`config.mk`:
```
export PLATFORM = asap7
export DESIGN_NAME = multicycle_controller
export DESIGN_NICKNAME = d
export VERILOG_FILES = /design/src/rtl/multicycle_controller.sv
export SDC_FILE = /design/constraint.sdc
export NUM_CORES = 1
export LEC_CHECK = 0
export ABC_AREA = 1
export BUFFER_PORTS_ARGS = -buffer_cell BUFx3_ASAP7_75t_R
export CELL_PAD_IN_SITES_DETAIL_PLACEMENT = 1
export CELL_PAD_IN_SITES_GLOBAL_PLACEMENT = 1
export CORE_MARGIN = 1
export CORE_UTILIZATION = 48
export CORNER = TC
export DETAILED_ROUTE_END_ITERATION = 7
export GPL_ROUTABILITY_DRIVEN = 0
export GPL_TIMING_DRIVEN = 1
export PLACE_DENSITY_LB_ADDON = 0.3
export SLEW_MARGIN = 20
export SYNTH_ARGS = -nofsm -noshare
export SYNTH_HDL_FRONTEND = slang
export SYNTH_SLANG_ARGS = --single-unit
```
`constraint.sdc`:
```
# times in ps, capacitances in fF
create_clock -name clk -period 780 [get_ports clk]
set_clock_uncertainty 15 [all_clocks]
set_input_delay 39 -clock clk [delete_from_list [all_inputs] [get_ports clk]]
set_output_delay 39 -clock clk [all_outputs]
set_load 0.5 [all_outputs]
```
`src/rtl/multicycle_controller.sv`:
```
// Multicycle CPU control FSM: FETCH/DECODE/EXEC/MEM/WB sequencing with
// memory handshakes, a handshake timeout to FAULT, and a retired-instruction counter.
module multicycle_controller #(
  parameter int unsigned TIMEOUT_CYCLES = 64,
  parameter logic [5:0]  HALT_OP        = 6'h3F
) (
  input  logic        clk,
  input  logic        rst,
  input  logic [5:0]  opecode,
  input  logic [5:0]  funct,
  input  logic        alu_zero,
  output logic        imem_req,
  input  logic        imem_ready,
  output logic        dmem_req,
  output logic        dmem_we,
  input  logic        dmem_ready,
  output logic        ir_we,
  output logic        pc_we,
  output logic [1:0]  pc_src,
  output logic        lr_we,
  output logic        reg_we,
  output logic        reg_dst,
  output logic        wb_src,
  output logic        alu_src,
  output logic        zors,
  output logic [5:0]  alu_funct,
  output logic        halted,
  output logic        fault,
  output logic [31:0] retired
);

  typedef enum logic [2:0] {
    S_FETCH  = 3'd0,
    S_DECODE = 3'd1,
    S_EXEC   = 3'd2,
    S_MEM    = 3'd3,
    S_WB     = 3'd4,
    S_HALT   = 3'd5,
    S_FAULT  = 3'd6
  } state_t;

  typedef enum logic [3:0] {
    C_NOP   = 4'd0,
    C_RTYPE = 4'd1,
    C_JR    = 4'd2,
    C_ADDI  = 4'd3,
    C_ORI   = 4'd4,
    C_LW    = 4'd5,
    C_SW    = 4'd6,
    C_BEQ   = 4'd7,
    C_J     = 4'd8,
    C_JAL   = 4'd9,
    C_HALT  = 4'd10
  } cls_t;

  localparam logic [7:0] TMO_LAST = 8'(TIMEOUT_CYCLES - 1);

  state_t      state_q, state_d;
  cls_t        cls_q, cls_d, cls_dec;
  logic [5:0]  funct_q, funct_d;
  logic [7:0]  tmo_q, tmo_d;
  logic [31:0] retired_q;
  logic        retire;
  logic        wait_tick;

  // Instruction class from the decoded IR fields; HALT_OP takes priority.
  always_comb begin
    cls_dec = C_NOP;
    if (opecode == HALT_OP) begin
      cls_dec = C_HALT;
    end else begin
      case (opecode)
        6'h00:   cls_dec = (funct == 6'h08) ? C_JR : C_RTYPE;
        6'h08:   cls_dec = C_ADDI;
        6'h0D:   cls_dec = C_ORI;
        6'h23:   cls_dec = C_LW;
        6'h2B:   cls_dec = C_SW;
        6'h04:   cls_dec = C_BEQ;
        6'h02:   cls_dec = C_J;
        6'h03:   cls_dec = C_JAL;
        default: cls_dec = C_NOP;
      endcase
    end
  end

  always_ff @(posedge clk) begin
    if (rst) begin
      state_q   <= S_FETCH;
      cls_q     <= C_NOP;
      funct_q   <= 6'd0;
      tmo_q     <= 8'd0;
      retired_q <= 32'd0;
    end else begin
      state_q <= state_d;
      cls_q   <= cls_d;
      funct_q <= funct_d;
      tmo_q   <= tmo_d;
      if (retire) begin
        retired_q <= retired_q + 32'd1;
      end
    end
  end

  // Next state; the timeout counter only advances while parked in a wait state,
  // so any state change or ready clears it.
  always_comb begin
    state_d   = state_q;
    cls_d     = cls_q;
    funct_d   = funct_q;
    retire    = 1'b0;
    wait_tick = 1'b0;
    case (state_q)
      S_FETCH: begin
        if (imem_ready) begin
          state_d = S_DECODE;
        end else if (tmo_q == TMO_LAST) begin
          state_d = S_FAULT;
        end else begin
          wait_tick = 1'b1;
        end
      end
      S_DECODE: begin
        cls_d   = cls_dec;
        funct_d = funct;
        if (cls_dec == C_NOP) begin
          retire  = 1'b1;
          state_d = S_FETCH;
        end else begin
          state_d = S_EXEC;
        end
      end
      S_EXEC: begin
        case (cls_q)
          C_RTYPE, C_ADDI, C_ORI: state_d = S_WB;
          C_LW, C_SW:             state_d = S_MEM;
          C_BEQ, C_J, C_JAL, C_JR: begin
            retire  = 1'b1;
            state_d = S_FETCH;
          end
          C_HALT:  state_d = S_HALT;
          default: state_d = S_FETCH;
        endcase
      end
      S_MEM: begin
        if (dmem_ready) begin
          if (cls_q == C_LW) begin
            state_d = S_WB;
          end else begin
            retire  = 1'b1;
            state_d = S_FETCH;
          end
        end else if (tmo_q == TMO_LAST) begin
          state_d = S_FAULT;
        end else begin
          wait_tick = 1'b1;
        end
      end
      S_WB: begin
        retire  = 1'b1;
        state_d = S_FETCH;
      end
      S_HALT:  state_d = S_HALT;
      S_FAULT: state_d = S_FAULT;
      default: state_d = S_FETCH;
    endcase
    tmo_d = wait_tick ? (tmo_q + 8'd1) : 8'd0;
  end

  // Outputs. Selects derive from the latched class, so they hold from EXEC through WB.
  always_comb begin
    imem_req  = 1'b0;
    dmem_req  = 1'b0;
    dmem_we   = 1'b0;
    ir_we     = 1'b0;
    pc_we     = 1'b0;
    pc_src    = 2'd0;
    lr_we     = 1'b0;
    reg_we    = 1'b0;
    reg_dst   = 1'b0;
    wb_src    = 1'b0;
    alu_src   = 1'b0;
    zors      = 1'b0;
    alu_funct = 6'd0;
    halted    = 1'b0;
    fault     = 1'b0;

    if (state_q == S_EXEC || state_q == S_MEM || state_q == S_WB) begin
      case (cls_q)
        C_RTYPE: begin
          alu_funct = funct_q;
          reg_dst   = 1'b1;
        end
        C_ADDI: begin
          alu_src   = 1'b1;
          zors      = 1'b1;
          alu_funct = 6'h20;
        end
        C_ORI: begin
          alu_src   = 1'b1;
          alu_funct = 6'h25;
        end
        C_LW: begin
          alu_src   = 1'b1;
          zors      = 1'b1;
          alu_funct = 6'h20;
          wb_src    = 1'b1;
        end
        C_SW: begin
          alu_src   = 1'b1;
          zors      = 1'b1;
          alu_funct = 6'h20;
        end
        C_BEQ:   alu_funct = 6'h22;
        default: alu_funct = 6'd0;
      endcase
    end

    case (state_q)
      S_FETCH: begin
        imem_req = 1'b1;
        if (imem_ready) begin
          ir_we = 1'b1;
          pc_we = 1'b1;
        end
      end
      S_EXEC: begin
        case (cls_q)
          C_BEQ: begin
            pc_we  = alu_zero;
            pc_src = 2'd1;
          end
          C_J: begin
            pc_we  = 1'b1;
            pc_src = 2'd2;
          end
          C_JAL: begin
            pc_we  = 1'b1;
            pc_src = 2'd2;
            lr_we  = 1'b1;
          end
          C_JR: begin
            pc_we  = 1'b1;
            pc_src = 2'd3;
          end
          default: pc_src = 2'd0;
        endcase
      end
      S_MEM: begin
        dmem_req = 1'b1;
        dmem_we  = (cls_q == C_SW);
      end
      S_WB:    reg_we = 1'b1;
      S_HALT:  halted = 1'b1;
      S_FAULT: fault  = 1'b1;
      default: imem_req = 1'b0;
    endcase
  end

  assign retired = retired_q;

endmodule

```
==> results.json, run 1 <==
{
  "status": "complete, no violations",
  "grt_pass1_vias": 4198,
  "reg2reg_to": "retired[30]",
  "cp.arrival_ps": 495,
  "internal-power_mw": 0.120,
  "max_freq_mhz": 2150,
  "ys.flop_type": "DFFHQNx1",
  "rows": 40,
  "worst_pin_slew_ps": 164,
  "synth-seq-cells": 53,
  "wl_m2_um": 454,
  "synth-seq-area-share": 0.268,
  "hold_end": "state_q[0]",
  "async_flop_share": 0,
  "highest_layer": "M5",
  "min_period_ps": 465,
  "avgSynthCellArea_um2": 0.115,
  "slew_headroom": 0.488,
  "finalSetupViolations": 0,
  "worstSetupPathType": "reg -> reg",
  "synth_area_leaders": "DFFHQNx1 (27%), NAND2x1 (14%), AOI21x1 (8.7%)",
  "drv_cap": 0,
  "core-area_um2": 118,
  "drive_gt1_frac": 0.312,
  "clkPwrFrac": 0.328,
  "pre_cts_slack_ps": 324,
  "die_w_um": 13.0,
  "dr.first_iter.drc_count": 84,
  "wl_um": 1150,
  "synth_cells": 501,
  "fin_tns_setup_ps": 0,
  "grt_pass1_wl_um": 1900,
  "root_buffer": "BUFx4",
  "min_from": "dmem_ready",
  "cts_tree": "done",
  "firstDrtPassIters": 4,
  "cts.path.max_buffers": 2,
  "finalCritPeriodShare": 0.596,
  "reg2reg_from": "state_q[2]",
  "hold_viol": 0,
  "wl_m4_um": 78,
  "pwr-share-seq": 0.505,
  "synth_largest_area_cell": "DFFHQNx1",
  "overflow": 0,
  "path_clk_slew_ps": 30,
  "dp_hpwl_um": 901,
  "syn-cell-area_um2": 57.7,
  "crit_path_end_kind": "flop",
  "slew_viol_final": 0,
  "net-switching-power_mw": 0.0461,
  "dieArea_um2": 168,
  "place_area_um2": 64.6,
  "start_util": 0.489,
  "power_density_mw_per_mm2": 2490,
  "pwr-share-comb": 0.167,
  "gr-usage-all-layers": 0.0855,
  "n_fill_cell": 931,
  "wl_per_cell_um": 1.75,
  "hp-class": "in -> reg",
  "synth_cell_type_count": 28,
  "diodes": 0,
  "fin_total_pwr_mw": 0.166,
  "drtAntennaViolNets": 0,
  "holdPathStages": 4,
  "syn-num-nets": 518,
  "ys_warn_count": 1,
  "area_delta_synth_final_pct": 15.7,
  "via_count": 4125,
  "whs_ps": 1.69,
  "tritoncts.num_buffers": 5,
  "fin_ws_ps": 315,
  "vias_per_cell": 6.28,
  "die_h_um": 13.0,
  "fin_nets": 593,
  "cp_data_required_time_ps": 810,
  "ff2ff_setup_slack_ps": 315,
  "synth.most_common_cell": "NAND2x1",
  "fin_util": 0.566,
  "rsz0062_at_grt": "no",
  "ff2ff_path_depth": 9,
  "synthTopCellsByCount": "NAND2x1 (90), INVx1 (68), NOR2x1 (55)",
  "cts_resized": 0,
  "critPathLaunchType": "flop",
  "cts_setup_buffers": 0,
  "finalNonFillerCells": 657,
  "wl_m3_um": 582,
  "portBuffers": 69,
  "swShare": 0.277,
  "h-tree-depth": 2,
  "p_leak_nw": 64.4,
  "yosysTopAreaCellShare": 0.268,
  "drcViolationCount": 0,
  "stdcell_area_um2": 66.7,
  "insertion_delay_ps": 61,
  "dpl.cell_count": 636,
  "cts_sinks": 53,
  "worst-path-max-fanout": 18,
  "grt_max_degree": 35,
  "peakVddDrop_mv": 1.42,
  "io_pins": 70
}
==> critical path: stages (launching register included) <==
cell and delay (ps):
DFFHQNx1 93, INVx3 22, NOR2x1 53, INVx2 42
NOR2x2 21, INVx2 11, OAI21x1 73, BUFx3 69
OAI21x1 23, AOI21x1 16
==> power by group through the flow <==
stage	Combinational [mW]	Sequential, mW	Clock, mW
2_1_floorplan	0.0224	0.0873	0
3_3_place_gp	0.0265	0.0876	0
3_5_place_dp	0.0267	0.0876	0
4_1_cts	0.0277	0.0840	0.0551
5_1_grt	0.0291	0.0841	0.0573
6_report	0.0277	0.0840	0.0546
==> cells in the final DEF, fill, tap and decap left out, types with 2 or more instances in the layout <==
| master | count |
|---|---|
| AO21x1 | 13 |
| AND2x2 | 25 |
| AND3x1 | 26 |
| BUFx2 | 13 |
| DFFHQNx1 | 53 |
| XOR2x2 | 26 |
| OA21x2 | 19 |
| INVx3 | 3 |
| INVx1 | 68 |
| NOR2x2 | 7 |
| NAND2x1 | 90 |
| OR3x1 | 6 |
| AND4x1 | 2 |
| NAND3x1 | 13 |
| INVx2 | 6 |
| BUFx4 | 5 |
| AOI21x1 | 43 |
| NOR3x1 | 5 |
| OR4x1 | 5 |
| OAI21x1 | 16 |
| BUFx3 | 71 |
| NOR2x1 | 55 |
==> flip-flops by register name, summed over array words and instances, names as in the netlist <==
name     cells
funct_q      6
state_q      3
tmo_q        8
retired     32
cls_q        4
==> worst max-delay path by stage <==
stage,endpoint,slack (ps),start,depth (start not counted)
after detailed placement,retired[28],324,state_q[2],9
after global placement,retired[28],337,state_q[2],9
final,retired[30],315,state_q[2],9
after global routing,retired[28],295,state_q[2],9
after floorplan,retired[28],472,cls_q[1],10
after CTS,retired[30],316,state_q[2],9
==> per-layer routing <==
metal	up-vias	global-route usage
M2	2227	0.180
M6	0	0
M7	-	0
M5	0	0.0166
M1	1722	-
M3	138	0.188
M4	38	0.0287
==> cells by family after synthesis <==
kind of cell           after synthesis  synth area share
AO/OA/AOI/OAI                       94             0.180
flip-flops                          53             0.268
AND/OR/NAND/NOR                    235             0.389
buffers and inverters               92            0.0880
XOR/XNOR                            27            0.0751
==> what timing repair did <==
action	CTS	global route
endpoints found under the setup margin	0	0
hold endpoints to repair	7	3
hold buffers	10	3
==> final cells by class <==
class	count	area [um2]	area share
Multi-Input combinational cell	356	37.1	0.557
Clock inverter	1	0.0729	0.00109
Inverter	76	3.47	0.0520
Tap cell	80	2.33	0.0350
Sequential cell	53	15.5	0.232
Timing Repair Buffer	84	7.16	0.107
Clock buffer	7	1.06	0.0160
No activity file was read; power rests on OpenSTA's default activity.
==> run 2, diff against run 1 <==
--- a/config.mk
+++ b/config.mk
@@ -10,7 +10,7 @@
 export CELL_PAD_IN_SITES_DETAIL_PLACEMENT = 1
 export CELL_PAD_IN_SITES_GLOBAL_PLACEMENT = 1
 export CORE_MARGIN = 1
-export CORE_UTILIZATION = 48
+export CORE_UTILIZATION = 45
 export CORNER = TC
 export DETAILED_ROUTE_END_ITERATION = 7
 export GPL_ROUTABILITY_DRIVEN = 0
==> constraint.sdc (replaced) <==
# times in ps, capacitances in fF
create_clock -name clk -period 440 [get_ports clk]
set_clock_uncertainty 15 [all_clocks]
set_input_delay 22 -clock clk [delete_from_list [all_inputs] [get_ports clk]]
set_output_delay 22 -clock clk [all_outputs]
set_load 0.5 [all_outputs]
==> run 2 against run 1 <==
  * Via count increased by 2.0%
  * Sequential cell count unchanged
  * Sequential power rose by 77%
  * Routed wire length is 4.5% higher
  * Clock power rose by 92%
  * Register-to-register slack worse by 230 ps
  * Sequential share of layout area fell by 0.42 points
  * Critical endpoint is now alu_funct[1]
  * Largest power group unchanged
  * Highest routed layer unchanged
==> results.json, run 2 (synthesis results as in run 1) <==
{
  "dr.first_iter.drc_count": 61,
  "max_freq_mhz": 2520,
  "core-area_um2": 125,
  "p_leak_nw": 66.1,
  "cp_top_family": "flip-flops",
  "worst-path-max-fanout": 9,
  "finalCritPeriodShare": 0.902,
  "insertion_delay_ps": 62,
  "path_clk_slew_ps": 32,
  "h-tree-depth": 2,
  "finalSetupViolations": 0,
  "hold_end": "cls_q[3]",
  "fin_nets": 606,
  "io_pins": 70,
  "ff2ff_setup_slack_ps": 82,
  "drtAntennaViolNets": 0,
  "drive_gt1_frac": 0.327,
  "portBuffers": 69,
  "ff2ff_path_depth": 9,
  "power_density_mw_per_mm2": 4510,
  "gr-usage-all-layers": 0.0864,
  "cts.path.max_buffers": 2,
  "fin_tns_setup_ps": 0,
  "via_count": 4208,
  "drcViolationCount": 0,
  "tritoncts.num_buffers": 5,
  "status": "complete, no violations",
  "cp_common_cell": "AND3x1",
  "min_from": "opecode[1]",
  "fin_total_pwr_mw": 0.306,
  "die_h_um": 13.3,
  "cts_tree": "done",
  "grt_max_degree": 35,
  "area_delta_synth_final_pct": 17.8,
  "worst-path-buf-inv": 2,
  "slew_viol_final": 0,
  "cp_slowest_cell": "DFFHQNx1",
  "slowest_delay_ps": 92,
  "crit_path_end_kind": "primary output",
  "worstSetupPathType": "reg -> out",
  "min_period_ps": 397,
  "diodes": 0,
  "peakVddDrop_mv": 3.86,
  "critPathLaunchType": "flop",
  "root_buffer": "BUFx4",
  "rows": 41,
  "layout_commonest_cell": "NAND2x1",
  "worstPathCellList": "INVx3, AND3x1, AO21x1, AND3x1, AO32x1, BUFx3",
  "cts_sinks": 53,
  "wl_um": 1200,
  "firstDrtPassIters": 3,
  "rsz0062_at_grt": "no",
  "drv_cap": 0,
  "cts_setup_buffers": 0,
  "hp-class": "in -> reg",
  "overflow": 0,
  "cp_data_required_time_ps": 403,
  "start_util": 0.462,
  "worst_pin_slew_ps": 146,
  "slew_headroom": 0.542,
  "final_cell_mix": "NAND2x1 (90), BUFx3 (72), INVx1 (68)",
  "holdPathStages": 4,
  "dp_hpwl_um": 903,
  "hold_viol": 0,
  "dieArea_um2": 177,
  "reg2reg_to": "retired[11]",
  "reg2reg_from": "state_q[1]",
  "cp.arrival_ps": 360,
  "grt_pass1_vias": 4238,
  "largest_reg_flops": 32,
  "grt_pass1_wl_um": 2010,
  "die_w_um": 13.3,
  "n_fill_cell": 981,
  "wl_per_cell_um": 1.79,
  "vias_per_cell": 6.26
}
[run 2: layer usage]
layer | vias to the layer above | wire, um | track usage | part of all wire
M4 | 43 | 65 | 0.0237 | 0.054
M6 | 0 | 0 | 0 | 0
M7 | - | 0 | 0 | 0
M5 | 0 | 32 | 0.0213 | 0.027
M3 | 141 | 615 | 0.186 | 0.51
M2 | 2276 | 486 | 0.188 | 0.41
M1 | 1748 | - | - | -
[run 2: how the worst max path moves through the flow]
stage | start | end | slack, ps | cells past startpoint
4_1_cts | state_q[2] | alu_funct[1] | 42 | 6
5_1_grt | state_q[2] | alu_funct[1] | 26 | 6
2_1_floorplan | cls_q[1] | retired[28] | 132 | 10
3_5_place_dp | cls_q[0] | retired[5] | 98 | 10
3_3_place_gp | cls_q[0] | retired[5] | 101 | 10
6_report | state_q[2] | alu_funct[1] | 43 | 6
[run 2: final cells by class]
class,count,area (um2),share of cell area
Timing Repair Buffer,97,8.19,0.121
Sequential cell,53,15.5,0.228
Clock inverter,1,0.117,0.00172
Inverter,76,3.47,0.0511
Tap cell,82,2.39,0.0352
Multi-Input combinational cell,356,37.1,0.547
Clock buffer,7,1.15,0.0170
[run 2: where the power goes]
group          leakage, nW  internal (mW)  switching [mW]
sequential            11.7          0.146         0.00324
clock                 1.77         0.0544          0.0507
combinational         52.7         0.0209          0.0311
[run 2: repair_timing]
| action | CTS | global route |
|---|---|---|
| endpoints found under the hold margin | 16 | 0 |
| gates resized for setup | 0 | 0 |
| hold buffers | 24 | 0 |
[run 2: metrics by stage]
stage	hold WS, ps	setup WS (ps)	instances	instance area (um2)	utilization
floorplan	17.8	132	501	57.7	-
global placement	34.0	101	640	64.9	0.519
detailed placement	34.6	97.5	640	64.9	0.519
CTS	0.125	42.0	672	67.9	0.544
global route	0.418	26.1	672	67.9	0.544
finish	1.74	42.9	672	67.9	0.544
[run 2: worst reg2reg max path, delay by kind of cell, from the launching register on]
kind	cells	stage delay [ps]
and+or+nand+nor	3	80
AOI/OAI and AO/OA	3	48
DFF	1	79
buffers and inverters	3	120
